## src/rtl/apb_timer.sv

```systemverilog
// rtl/apb_timer.sv - APB3 prescaled 32-bit timer/compare with level irq; APB_TIMER_WAIT_EN adds one wait state
module apb_timer #(
  parameter int          PRESCALE_W  = 16,
  parameter logic [31:0] COMPARE_RST = 32'hFFFF_FFFF
) (
  input  logic        clk,
  input  logic        rst,
  input  logic        PSEL,
  input  logic        PENABLE,
  input  logic        PWRITE,
  input  logic [11:0] PADDR,
  input  logic [31:0] PWDATA,
  output logic [31:0] PRDATA,
  output logic        PREADY,
  output logic        PSLVERR,
  output logic        irq
);

`ifdef APB_TIMER_WAIT_EN
  typedef enum logic [1:0] {IDLE, ACCESS, WAIT} state_t;
`else
  typedef enum logic [1:0] {IDLE, ACCESS} state_t;
`endif

  state_t                  state;
  logic                    err_q;
  logic                    en, autoreload, irqen, match;
  logic [PRESCALE_W-1:0]   prescale, pc;
  logic [31:0]             prescale_ext;
  logic [31:0]             count, compare;
  logic                    setup_req, in_done, start;
  logic                    addr_err;
  logic [31:0]             rd_mux;
  logic                    wr_hit, wr_ctrl, wr_prescale, wr_count, wr_compare, wr_status;
  logic                    tick, hit;

  // Address decode, read mux and the setup/completion conditions of the bus FSM
  always_comb begin
    prescale_ext = '0;
    prescale_ext[PRESCALE_W-1:0] = prescale;
    setup_req = PSEL & ~PENABLE;
`ifdef APB_TIMER_WAIT_EN
    in_done = (state == WAIT);
`else
    in_done = (state == ACCESS);
`endif
    // A new setup is accepted from IDLE or straight out of a completing cycle.
    start = setup_req & ((state == IDLE) | in_done);
    addr_err = (PADDR[1:0] != 2'd0) | (PADDR[11:5] != 7'd0) | (PADDR[4:2] > 3'd4);
    rd_mux = '0;
    if (!addr_err) begin
      case (PADDR[4:2])
        3'd0:    rd_mux = {29'd0, irqen, autoreload, en};
        3'd1:    rd_mux = prescale_ext;
        3'd2:    rd_mux = count;
        3'd3:    rd_mux = compare;
        3'd4:    rd_mux = {31'd0, match};
        default: rd_mux = '0;
      endcase
    end
  end

  // Write strobes: a write lands on the edge ending the cycle with PREADY high
  always_comb begin
    wr_hit      = PREADY & PSEL & PENABLE & PWRITE & ~err_q;
    wr_ctrl     = wr_hit & (PADDR[4:2] == 3'd0);
    wr_prescale = wr_hit & (PADDR[4:2] == 3'd1);
    wr_count    = wr_hit & (PADDR[4:2] == 3'd2);
    wr_compare  = wr_hit & (PADDR[4:2] == 3'd3);
    wr_status   = wr_hit & (PADDR[4:2] == 3'd4);
    // Clearing EN by a CTRL write swallows a tick due in the same cycle.
    tick = en & (pc == prescale) & ~(wr_ctrl & ~PWDATA[0]);
    hit  = tick & (count == compare);
  end

  // APB completer FSM with registered PRDATA/PREADY/PSLVERR
  always_ff @(posedge clk) begin
    if (!rst) begin
      state   <= IDLE;
      err_q   <= 1'b0;
      PRDATA  <= '0;
      PREADY  <= 1'b0;
      PSLVERR <= 1'b0;
    end else if (start) begin
      state  <= ACCESS;
      err_q  <= addr_err;
      PRDATA <= rd_mux;
`ifdef APB_TIMER_WAIT_EN
      PREADY  <= 1'b0;
      PSLVERR <= 1'b0;
`else
      PREADY  <= 1'b1;
      PSLVERR <= addr_err;
`endif
    end
`ifdef APB_TIMER_WAIT_EN
    else if (state == ACCESS && PSEL) begin
      state   <= WAIT;
      PRDATA  <= rd_mux;
      PREADY  <= 1'b1;
      PSLVERR <= err_q;
    end
`endif
    else begin
      state   <= IDLE;
      PREADY  <= 1'b0;
      PSLVERR <= 1'b0;
    end
  end

  // Timer registers: prescaler, counter, compare/match and the interrupt level
  always_ff @(posedge clk) begin
    if (!rst) begin
      en         <= 1'b0;
      autoreload <= 1'b0;
      irqen      <= 1'b0;
      prescale   <= '0;
      pc         <= '0;
      count      <= '0;
      compare    <= COMPARE_RST;
      match      <= 1'b0;
      irq        <= 1'b0;
    end else begin
      irq <= match & irqen;

      if (wr_ctrl | wr_prescale | tick) begin
        pc <= '0;
      end else if (en) begin
        pc <= pc + 1'b1;
      end

      // A bus write to COUNT overrides whatever the tick would have done.
      if (wr_count) begin
        count <= PWDATA;
      end else if (hit) begin
        if (autoreload) count <= '0;
      end else if (tick) begin
        count <= count + 32'd1;
      end

      if (wr_ctrl) begin
        {irqen, autoreload, en} <= PWDATA[2:0];
      end else if (hit & ~autoreload) begin
        en <= 1'b0;
      end

      if (wr_prescale) prescale <= PWDATA[PRESCALE_W-1:0];
      if (wr_compare)  compare  <= PWDATA;

      // A fresh match beats a simultaneous write-1-to-clear.
      if (hit) begin
        match <= 1'b1;
      end else if (wr_status & PWDATA[0]) begin
        match <= 1'b0;
      end
    end
  end

endmodule

```

## config.mk

```make
export PLATFORM = asap7
export DESIGN_NAME = apb_timer
export DESIGN_NICKNAME = d
export VERILOG_FILES = /design/src/rtl/apb_timer.sv
export SDC_FILE = /design/constraint.sdc
export NUM_CORES = 1
export LEC_CHECK = 0
export ABC_AREA = 1
export BUFFER_PORTS_ARGS = -buffer_cell BUFx2_ASAP7_75t_R
export CAP_MARGIN = 10
export CORE_ASPECT_RATIO = 2
export CORE_MARGIN = 2.5
export CORE_UTILIZATION = 60
export CORNER = TC
export DETAILED_ROUTE_END_ITERATION = 16
export PLACE_DENSITY = 0.92
export SLEW_MARGIN = 0
export SYNTH_ARGS = -nofsm -noshare
export SYNTH_HDL_FRONTEND = slang
export SYNTH_SLANG_ARGS = --single-unit
export TNS_END_PERCENT = 100
```

## constraint.sdc

```tcl
# times in ps, capacitances in fF
create_clock -name clk -period 320 [get_ports clk]
set_input_delay 64 -clock clk [delete_from_list [all_inputs] [get_ports clk]]
set_output_delay 64 -clock clk [all_outputs]
set_load 1 [all_outputs]
```

==> results of run 1 <==
-- metal layers --
layer | up-vias | track usage, % | share of wire, %
M1 | 3737 | - | -
M2 | 5318 | 15.4 | 25
M3 | 772 | 23.2 | 56
M4 | 188 | 2.50 | 9.5
M5 | 0 | 5.49 | 8.9
M6 | 0 | 0 | 0
M7 | - | 0 | 0
-- final cells by class --
cell class	instances	area, um^2
Clock buffer	27	5.95
Clock inverter	5	0.408
Fill cell	843	56.1
Inverter	153	6.79
Multi-Input combinational cell	720	77.5
Sequential cell	136	39.7
Tap cell	150	4.37
Timing Repair Buffer	194	17.0
-- report_power, final --
| group | total, W | internal (W) | switching (W) |
|---|---|---|---|
| registers | 0.000507 | 0.000506 | 0.000000935 |
| logic | 0.0000637 | 0.0000257 | 0.0000379 |
| clock network | 0.000616 | 0.000396 | 0.000221 |
| total | 0.00119 | 0.000927 | 0.000259 |
-- registers in the layout, indices dropped and copies added, names as in the netlist --
name / flops
PRDATA: 32
PREADY: 1
PSLVERR: 1
autoreload: 1
compare: 32
count: 32
en: 1
err_q: 1
irq: 1
irqen: 1
match: 1
pc: 16
prescale: 16
-- synthesized netlist by cell type, drive strengths merged --
master,count,share of area (%)
AO22,36,3.7
NAND3,19,2.4
XOR2,28,3.5
OR2,3,0.20
NAND2,131,9.1
BUF,57,3.9
OAI22,3,0.34
AND4,5,0.41
AO21,94,6.4
NOR2,118,8.6
INV,153,5.2
OAI21,15,1.4
OR4,1,0.080
XNOR2,40,5.2
AOI21,70,6.4
AND2,40,2.8
AND5,1,0.091
OA21,12,0.95
AO221,4,0.45
OR3,6,0.41
DFFHQN,136,31
AOI211,1,0.14
OA211,18,1.6
AND3,54,3.7
NOR3,10,1.2
AO32,11,1.0
-- placed cells by master, fill, tap and decap left out, types with 6 or more instances in the layout --
cell type,instances
BUFx10_ASAP7_75t_R,20
OR3x1_ASAP7_75t_R,6
XOR2x2_ASAP7_75t_R,28
XNOR2x2_ASAP7_75t_R,23
AO32x1_ASAP7_75t_R,11
BUFx6f_ASAP7_75t_R,16
AO21x1_ASAP7_75t_R,94
DFFHQNx1_ASAP7_75t_R,134
BUFx2_ASAP7_75t_R,84
AOI21x1_ASAP7_75t_R,70
AND2x2_ASAP7_75t_R,39
INVx2_ASAP7_75t_R,7
NOR2x2_ASAP7_75t_R,21
OA211x2_ASAP7_75t_R,18
NOR2x1_ASAP7_75t_R,97
XNOR2x1_ASAP7_75t_R,17
NAND2x1_ASAP7_75t_R,128
NOR3x1_ASAP7_75t_R,10
AND3x1_ASAP7_75t_R,54
BUFx3_ASAP7_75t_R,92
OA21x2_ASAP7_75t_R,12
OAI21x1_ASAP7_75t_R,15
NAND3x1_ASAP7_75t_R,19
INVx1_ASAP7_75t_R,146
AO22x1_ASAP7_75t_R,36
-- cell families after synthesis --
family / after synthesis / synth area share [%]
and+or+nand+nor: 388 / 29.0
AOI/OAI and AO/OA: 264 / 22.3
buffers and inverters: 210 / 9.12
DFF: 136 / 30.9
xor gates and xnor gates: 68 / 8.69
-- repair_timing --
action,CTS,global route
cloned,0,2
pin swaps,0,20
setup buffers,1,28
setup endpoints to repair,3,31
gates resized for setup,0,20
-- worst max path at each step --
stage                 to  slack, ps  cells past startpoint
6_report       count[11]         -6                     11
3_5_place_dp   count[15]         -5                     11
4_1_cts        count[16]          2                     11
2_1_floorplan  count[10]          9                     12
5_1_grt        count[14]        -14                     11
3_3_place_gp   count[15]       -0.3                     11
-- critical path: cells and delay by family, from the launching register on --
kind / cells / cell delay [ps]
simple gates: 5 / 80
flops: 1 / 64
buf+inv: 2 / 59
compound gates: 3 / 55
xor+xnor: 1 / 41
-- stage by stage --
step / hold WS, ps / TNS, ps / power [W]
floorplan: 60.9 / 0 / 0.000560
global placement: 63.9 / -0.288 / 0.000584
detailed placement: 65.3 / -9.48 / 0.000585
CTS: 8.32 / 0 / 0.00118
global route: 4.38 / -242 / 0.00120
finish: 9.18 / -55.9 / 0.00119
==> run summary, run 1 <==
The delay contributed by the slowest stage of the critical path is 64 ps. For the worst setup path, the data required time is 397 ps. Across the VDD grid, the largest voltage drop is 0.00478 V. The core region is 208 um^2. Type of the worst min-delay path: primary input to register.

In this run, the number of DRC markers left after iteration 0 of detailed routing was 223. The final reports fail on setup timing. The clock-pin slew of the registers on the worst-case setup and hold paths is 16 ps, and the total power per unit cell area is 7830 mW/mm^2. Critical path data arrival time: 403 ps. The routed length on M4 was 332 um. For the number of routed nets with antenna violations, the log shows 0.

0 antenna diodes ended up in the layout. The clock root buffer master was BUFx4_ASAP7_75t_R. The final estimated routing congestion in global placement is 0.583.

The final standard cell count with taps included and fillers excluded is 1385, and the portion of the clock cycle consumed by the worst path in the final layout is 102%. The number of instances in the synthesized netlist was 1066. For the number of buffers inserted during clock tree synthesis, the log shows 17.

The area added between synthesis and finish came out at 18.1%. Based on the critical path, the design can be clocked at up to 3.07 GHz. At the pin with the least slew margin, the transition time is 105 ps. The worst register-to-register path ends at count[11]. The run finished, with violations left.

The hold-fix buffer count after cts is 0. The run gives 9303 as the via count of the first global-routing pass. The routed wire length per instance was 2.52 um; the total standard cell area after synthesis was 128 um^2. For the worst flop-to-flop path, the logic depth is 11. The total global routing track utilization was 9.76%. The logs give 7.25 ps for the worst setup skew after layout and 0 for the total count of hold-check failures in the final report. For the number of synthesis warnings, the log shows 1.

The number of different library cells used by synthesis comes to 36. The routed design uses 1960 um of M3 wire. The instance count after placement with tap cells included came out at 1322. For this run, the detailed router's first-pass iteration total came to 4. The signal on the critical path passes through XNOR2x2 -> NAND2x1 -> NOR2x1 -> NAND2x1 -> NOR2x1 -> BUFx3 -> NAND3x1 -> AOI21x1 -> BUFx10 -> AOI21x1 -> AOI21x1.

Setup repair after global routing could not meet its margin everywhere. The finished cells cover 152 um^2. The initialized floorplan defines 75 standard-cell rows.

Summing all placed instances gives a cell area of 142 um^2. Mean cell area of the mapped netlist: 0.120 um^2. The post-route netlist has 31.1% of its cells at a drive strength greater than 1. Among all stages on the critical path, the largest delay is contributed by DFFHQNx1_ASAP7_75t_R.

The final net count was 1271; the number of port buffers was 83. The cell count of the worst hold path was 2. The critical path endpoint category was a register. The H-tree depth was 4.

The final max-slew violation count was 0; the number of sinks driven by the clock tree was 136. The first global-routing pass estimated 4880 um of wire. The floorplan die width was 15.3 um; the register bit total from synthesis was 136. OpenSTA, run right after detailed placement, puts the worst setup slack at -4.52 ps. Along the worst path, the maximum fanout reaches 22. For the total of max-cap violations, the log shows 0. The smallest clock period supported by the final layout is computed as 326 ps.

The initial core utilization is 61.8%. Half-perimeter wire length after detailed placement: 2440 um. The worst setup path is launched from a register.

Summed over all layers, the global routing overflow is 0. In this run the count of I/O pins placed on the die edge is 84. The end-of-flow core utilization is 73.0%.

Wires add up to 3480 um. At the later pin of the worst-skew pair, clock insertion delay measures 88 ps. In this design, the critical path's most frequently occurring cell is AOI21x1_ASAP7_75t_R. The mean number of vias per cell came out at 7.23.

The largest net degree at the start of global routing is 54, and the sequential-to-total area share from yosys stat is 30.9%. TritonCTS built the clock tree. The final setup violation count was 21; the vertical die dimension was 25.7 um. The worst hold path terminates at irqen.

For the slack of the worst reg-to-reg path, the log shows -6 ps. The floorplan step defined a die boundary enclosing 394 um^2. The routed layout has 10000 vias. Final worst-path setup slack: -5.77 ps. In this run the critical register-to-register path is launched from count[14].

The worst pin sits at a relative slew slack of 67.3%. In this run the most critical hold path is launched from PWDATA[2]. For this run, design rule violations remaining after detail routing come to 0. In this run the worst setup path begins at count[14]. The tools report the leakage power as 161 nW.

The length of routed wiring on M2 is 885 um. Class of the most critical setup path: register to register. The net count after synthesis came out at 1115. The clock passes through at most 2 buffers.
Power figures use the tool's default switching activity.
==> inputs of run 2 (changes only) <==
--- a/config.mk
+++ b/config.mk
@@ -13,6 +13,7 @@
 export CORE_UTILIZATION = 60
 export CORNER = TC
 export DETAILED_ROUTE_END_ITERATION = 16
+export HOLD_SLACK_MARGIN = 12.0
 export PLACE_DENSITY = 0.92
 export SLEW_MARGIN = 0
 export SYNTH_ARGS = -nofsm -noshare
==> run 2 against run 1 <==
Against the previous run: the run still ends with setup timing unresolved; count of clock-buffer cells in the layout stayed put; register-to-register slack hardly changed; non-clock buffer count is 11 higher; first-iteration DRC count is 5.8% lower; hold slack better by 4.6 ps; die area stayed put; critical path type unchanged; critical endpoint is now count[14]; highest routed layer unchanged.
==> run summary, run 2 (synthesis results as in run 1) <==
The run finished, with violations left. The checks that failed: setup timing. Number of routed nets with antenna violations: 0 (unchanged). Family with the most delay on the worst path: simple AND/OR/NAND/NOR gates. The portion of the clock cycle consumed by the worst path in the final layout works out to 101% (-0.30 points). The most critical setup path has its startpoint at count[28].

The type of the worst min-delay path was primary input to register. The run gives 330 um (-0.60%) as the routed length on M4. The layout cell share with drive strength beyond 1 works out to 31.7% (+0.61 points). The boundary pin count is 84 (unchanged). The critical path endpoint category was a register. Mean number of vias per cell: 7.19 (-0.59%). The delay contributed by the slowest stage of the critical path is 61 ps (-3 ps), and the total power per unit cell area is 7800 mW/mm^2 (-0.33%). The final setup violation count is 16 (-24%), and the length of routed wiring on M2 is 884 um (-0.11%). Total congestion overflow: 0 (unchanged).

The run gives 0.583 (unchanged) as the final estimated routing congestion in global placement. The floorplan die width works out to 15.3 um (unchanged). The signal on the critical path passes through XNOR2x2 -> NAND2x1 -> NOR2x1 -> NAND2x1 -> NOR2x2 -> NAND2x2 -> OAI21x1 -> BUFx10 -> NOR2x1 -> NAND2x1 -> AOI21x1. The number of sinks driven by the clock tree came out at 136 (unchanged). The total global routing track utilization is 9.76% (about the same). The final max-slew violation count was 0 (unchanged); the core box area was 208 um^2 (unchanged). The number of cell instances on the worst register-to-register path came out at 11 (unchanged). The root buffer cell chosen for the clock tree is BUFx4_ASAP7_75t_R. The worst setup path is launched from a register. The routed wire length on M3 was 1950 um (-0.26%).

The worst register-to-register path ends at count[14]. In this run the critical register-to-register path is launched from count[28]. The tools report the H-tree depth as 4 (unchanged). Setup repair after global routing could not meet its margin everywhere. The final setup TNS was -35.6 ps (+20.2 ps).

Global-route wire length before repair: 4880 um (about the same). The pin slew with the least headroom to its limit is 105 ps (+0.561 ps). The class of the most critical setup path was register to register. The leakage power was 161 nW (+0.47%); the number of port buffers was 83 (unchanged). The run gives 389 ps (-7 ps) as the required time reported for the critical path endpoint.

The maximum vdd ir drop is 0.00479 V (about the same). The final worst-path setup slack was -4.80 ps (+0.971 ps); the die area was 394 um^2 (unchanged). The largest net degree at the start of global routing is 54 (unchanged), and the number of standard-cell rows in the floorplan is 75 (unchanged).

The logs give 7.26 ps (+0.00787 ps) for the worst setup skew after layout and 3490 um (about the same) for the total detailed-routing wirelength. TritonCTS built the clock tree. The highest fanout seen on the critical path is 7 (-68%). The buffer and inverter count on the worst path was 1 (-1).

Half-perimeter wire length after detailed placement: 2440 um (unchanged). The tools report the total of max-cap violations as 0 (unchanged). The routed wire length per instance came out at 2.50 um (-0.76%).

The worst hold slack is 13.8 ps (+4.62 ps). The vertical die dimension was 25.7 um (unchanged); the initial core utilization was 61.8% (unchanged). The most numerous cell type found on the critical path is NAND2x1_ASAP7_75t_R.

The area added between synthesis and finish was 18.8%. For the critical path data arrival time, the log shows 394 ps (-8 ps). The minimum clock period is 325 ps (-0.971 ps). The clock-pin slew of the registers on the worst-case setup and hold paths is 17 ps (about the same).

The residual DRC count is 0 (unchanged). Leading cell type in the layout, fill and taps excluded: INVx1_ASAP7_75t_R. The total count of hold-check failures in the final report is 0 (unchanged), and the number of filler instances in the final layout is 853 (+1.2%). The violation count after the first detailed-routing iteration was 210 (-5.8%). For the top achievable clock speed, the log shows 3.08 GHz (+0.30%). The final standard cell count with taps included and fillers excluded came out at 1396 (+0.79%). The run gives 0.00119 W (+0.20%) as the overall power. The worst slew margin relative to its limit is 67.1% (-0.18 points). For the final net count, the log shows 1282 (+0.87%).

The tools report the instance count after placement with tap cells included as 1322 (unchanged). The largest registers in the layout are PRDATA (32), compare (32), count (32). Among all stages on the critical path, the largest delay is contributed by DFFHQNx1_ASAP7_75t_R. The total number of cells along the worst setup path came out at 11 (unchanged). The number of buffers inserted during clock tree synthesis was 17 (unchanged); the number of antenna cells inserted was 0 (unchanged).

Via count of the first global-routing pass: 9325 (+0.24%). Number of detailed-route iterations in the first pass: 4 (unchanged). The tools report the critical path capture point as count[14]. In the layout the commonest cells are INVx1_ASAP7_75t_R, DFFHQNx1_ASAP7_75t_R, NAND2x1_ASAP7_75t_R. Slack of the worst reg-to-reg path: -5 ps (about the same).

The clock insertion delay at the later pin of the skew report was 88 ps (about the same). For the number of buffers between clock root and the deepest sink, the log shows 2 (unchanged). For the total vias in the final route, the log shows 10000 (+0.20%).
-- run 2: cell types whose count changed in the layout (fill, tap and decap cells not counted), sizes merged --
cell  change
BUF      +11
-- run 2: worst min path at each step --
stage | startpoint | to | slack, ps | depth (start not counted)
global placement | irqen | irq | 64 | 2
CTS | PWDATA[5] | prescale[5] | 12 | 2
detailed placement | irqen | irq | 65 | 2
floorplan | irqen | irq | 61 | 2
finish | PWDATA[15] | prescale[15] | 14 | 2
global route | PWDATA[15] | prescale[15] | 12 | 2
-- run 2: what timing repair did --
item	in CTS	in global routing
hold endpoints to repair	5	6
setup endpoints to repair	3	31
cloned	0	2
hold buffers	5	6
resized for setup	0	20
setup buffers	1	28
pin swaps	0	20
-- run 2: final cells by class --
cell class / count / area (um^2) / share of cell area (%)
flip-flops and latches: 136 / 39.7 / 26.0
clock inverters: 5 / 0.408 / 0.268
multi-input cells: 720 / 77.5 / 50.8
repair buffers: 205 / 17.8 / 11.6
well taps: 150 / 4.37 / 2.87
inverters: 153 / 6.79 / 4.46
clock buffers: 27 / 5.95 / 3.90
-- run 2: through the flow --
| stage | instance area [um^2] | utilization (%) | setup WS, ps |
|---|---|---|---|
| after floorplan | 128 | - | 8.85 |
| after global placement | 142 | 68.3 | -0.288 |
| after detailed placement | 142 | 68.3 | -4.52 |
| after CTS | 149 | 71.5 | 1.94 |
| after global routing | 152 | 73.4 | -13.7 |
| final | 152 | 73.4 | -4.80 |
-- run 2: routing by layer --
metal	up-vias	global-route usage, %	share of wire (%)
M3	770	23.3	56
M5	0	5.45	9.2
M6	0	0	0
M7	-	0	0
M2	5307	15.5	25
M4	199	2.40	9.5
M1	3759	-	-
-- run 2: power by group --
group / total [W] / switching, W / internal (W) / leakage (nW)
Combinational: 0.0000658 / 0.0000383 / 0.0000274 / 122
Clock: 0.000616 / 0.000221 / 0.000396 / 9.45
Sequential: 0.000507 / 0.000000935 / 0.000506 / 29.6
==> inputs of run 3 (changes only) <==
==> constraint.sdc (replaced) <==
# times in ps, capacitances in fF
create_clock -name clk -period 410 [get_ports clk]
set_input_delay 82 -clock clk [delete_from_list [all_inputs] [get_ports clk]]
set_output_delay 82 -clock clk [all_outputs]
set_load 1 [all_outputs]
==> run 3 against run 2 <==
Against the previous run: the run now ends clean; clock power shrank 31%; flip-flop and latch count did not move; fmax down 8.3%; sequential power shrank 22%; register-to-register slack better by 61 ps; via count down 8.8%; sequential share of layout area is 2.0 points higher; hold slack better by 8.0 ps; final area fell by 7.2%; global-route usage is 0.67 points lower; largest power group unchanged.
==> run summary, run 3 (synthesis results as in run 1) <==
The maximum vdd ir drop was 0.00365 V (-24%). The initial core utilization was 61.8% (unchanged). In this run the critical register-to-register path is captured at count[12]. The delay contributed by the slowest stage of the critical path is 75 ps (+14 ps), and the total count of hold-check failures in the final report is 0 (unchanged).

The routed length on M4 was 286 um (-13%). The run gives 0 (unchanged) as the number of routed nets with antenna violations. The highest fanout seen on the critical path is 29 (+22), and the total vias in the final route is 9156 (-8.8%). The largest net degree at the start of global routing was 44 (-19%); the buffer and inverter count on the worst path was 1 (unchanged). The signal on the critical path passes through XNOR2x2 -> NAND2x1 -> NOR2x1 -> NAND2x1 -> NOR2x2 -> NAND2x2 -> OAI21x1 -> BUFx6f -> NOR2x1 -> NAND2x1 -> AOI21x1. The floorplan die width works out to 15.3 um (unchanged).

The launching point of the worst reg2reg path was count[16]. The hold-fix buffer count after cts was 0 (-5). The violation count after the first detailed-routing iteration is 189 (-10%), and the number of antenna cells inserted is 0 (unchanged).

The worst setup skew after layout is 5.45 ps (-1.81 ps), and the total global routing track utilization is 9.09% (-0.67 points). The slack of the worst reg-to-reg path is 56 ps (+61 ps). The die area is 394 um^2 (unchanged). Number of cell instances on the worst register-to-register path: 11 (unchanged). The layout cell share with drive strength beyond 1 works out to 24.5% (-7.2 points). Mean number of vias per cell: 7.07 (-1.6%). Counting stages on the worst path, the most repeated cell is NAND2x1_ASAP7_75t_R. The via count of the first global-routing pass is 8831 (-5.3%), and the clock insertion delay at the later pin of the skew report is 86 ps (-2 ps). The critical path data arrival time was 420 ps (+26 ps). Routed wire length per instance: 2.31 um (-7.4%). The placed instance area was 136 um^2 (-4.1%).

The largest registers in the layout are PRDATA (32), compare (32), count (32). Residual DRC count: 0 (unchanged). The minimum clock period is 354 ps (+29.5 ps).

The run finished with clean final reports. The tools report the leakage power as 138 nW (-15%). The tools report the H-tree depth as 4 (unchanged). The class of the most critical setup path is register to register. The logs give 2 (unchanged) for the number of buffers between clock root and the deepest sink and 136 (unchanged) for the number of sinks driven by the clock tree. The clock root buffer master is BUFx4_ASAP7_75t_R. The routed wire length on M3 came out at 1700 um (-13%).

The total power per unit cell area was 6120 mW/mm^2 (-22%); the final setup TNS was 0 ps (+35.6 ps). The run gives 84 (unchanged) as the boundary pin count. The leading cell type in the layout, fill and taps excluded was INVx1_ASAP7_75t_R. The terminating pin of the worst hold path is PREADY.

The family with the most delay on the worst path was simple AND/OR/NAND/NOR gates. The final estimated routing congestion in global placement is 0.568 (-2.7%). Final max-slew violation count: 0 (unchanged). In the layout the commonest cells are INVx1_ASAP7_75t_R, DFFHQNx1_ASAP7_75t_R, NAND2x1_ASAP7_75t_R.

From synthesis to final layout, the design area changed by 10.3%. The tools report the total of max-cap violations as 0 (unchanged). The logs give 68.1% (-5.2 points) for the end-of-flow core utilization and 0 (unchanged) for the total congestion overflow. The worst hold path begins at PSEL. The required time reported for the critical path endpoint was 476 ps (+86 ps). The run gives 0 (-16) as the final setup violation count. The post-route cell area came out at 142 um^2 (-7.2%). The critical path endpoint category was a register.

The half-perimeter wire length after detailed placement was 2310 um (-5.3%); the number of port buffers was 83 (unchanged). Worst slew margin relative to its limit: 56.7% (-10 points). The number of detailed-route iterations in the first pass was 4 (unchanged). The cell count of the worst hold path is 2 (unchanged), and the clock-pin slew of the registers on the worst-case setup and hold paths is 15 ps (-2 ps).

The number of buffers added for setup after CTS was 0 (-1). Type of the worst min-delay path: primary input to register. The length of routed wiring on M2 was 801 um (-9.4%). The pin slew with the least headroom to its limit was 138 ps (+33.3 ps); the core box area was 208 um^2 (unchanged). The final net count was 1181 (-7.9%). The vertical die dimension works out to 25.7 um (unchanged).

The top achievable clock speed is 2.82 GHz (-8.3%). TritonCTS built the clock tree. Master of the slowest instance on the critical path: DFFHQNx1_ASAP7_75t_R. Setup repair after global routing left no endpoint under its margin. The post-cts resize count is 0 (unchanged). The tools report the launching element type of the critical path as a register. The logs give 2990 um (-14%) for the total detailed-routing wirelength and 75 (unchanged) for the number of standard-cell rows in the floorplan. The run gives 4560 um (-6.7%) as the global-route wire length before repair. The portion of the clock cycle consumed by the worst path in the final layout is 86.4% (-15 points), and the number of buffers inserted during clock tree synthesis is 17 (unchanged).
==> run 3: metal layers <==
metal	track usage (%)	vias up	part of all wire, %
M2	15.0	4906	27
M4	2.70	130	9.6
M7	0	-	0
M5	4.28	2	6.8
M3	21.4	559	57
M6	0	0	0
M1	-	3559	-
==> run 3: how the worst max path moves through the flow <==
stage,slack (ps),startpoint,endpoint,cells past startpoint
global route,43,count[16],count[12],11
floorplan,99,PSEL,count[10],11
CTS,67,count[1],count[28],9
detailed placement,43,PADDR[3],count[18],12
finish,56,count[16],count[12],11
global placement,46,PADDR[3],count[15],12
==> run 3: layout make-up <==
cell class	count	area, um^2
clock buffers	29	5.35
clock inverters	3	0.219
fillers	956	66.2
inverters	153	6.75
multi-input cells	720	77.0
flip-flops and latches	136	39.7
well taps	150	4.37
repair buffers	104	8.18
==> run 3: metrics by stage <==
step	setup WS, ps	cells	hold WS (ps)	power (W)
final	55.7	1295	21.8	0.000866
after global routing	43.5	1295	18.3	0.000879
after CTS	66.7	1295	20.4	0.000865
after detailed placement	43.3	1263	64.7	0.000454
after global placement	46.2	1263	64.6	0.000453
after floorplan	98.6	1066	60.9	0.000437
==> run 3: worst reg2reg max path: stages (launching register included) <==
cell                  delay [ps]
DFFHQNx1_ASAP7_75t_R          75
XNOR2x2_ASAP7_75t_R           46
NAND2x1_ASAP7_75t_R           12
NOR2x1_ASAP7_75t_R            15
NAND2x1_ASAP7_75t_R           21
NOR2x2_ASAP7_75t_R            21
NAND2x2_ASAP7_75t_R           21
OAI21x1_ASAP7_75t_R           14
BUFx6f_ASAP7_75t_R            35
NOR2x1_ASAP7_75t_R            47
NAND2x1_ASAP7_75t_R           15
AOI21x1_ASAP7_75t_R           13
==> run 3: report_power, final <==
group	internal [W]	switching (W)	total [W]
sequential	0.000395	0.000000794	0.000396
clock	0.000266	0.000158	0.000424
combinational	0.0000177	0.0000279	0.0000458
total	0.000679	0.000187	0.000866
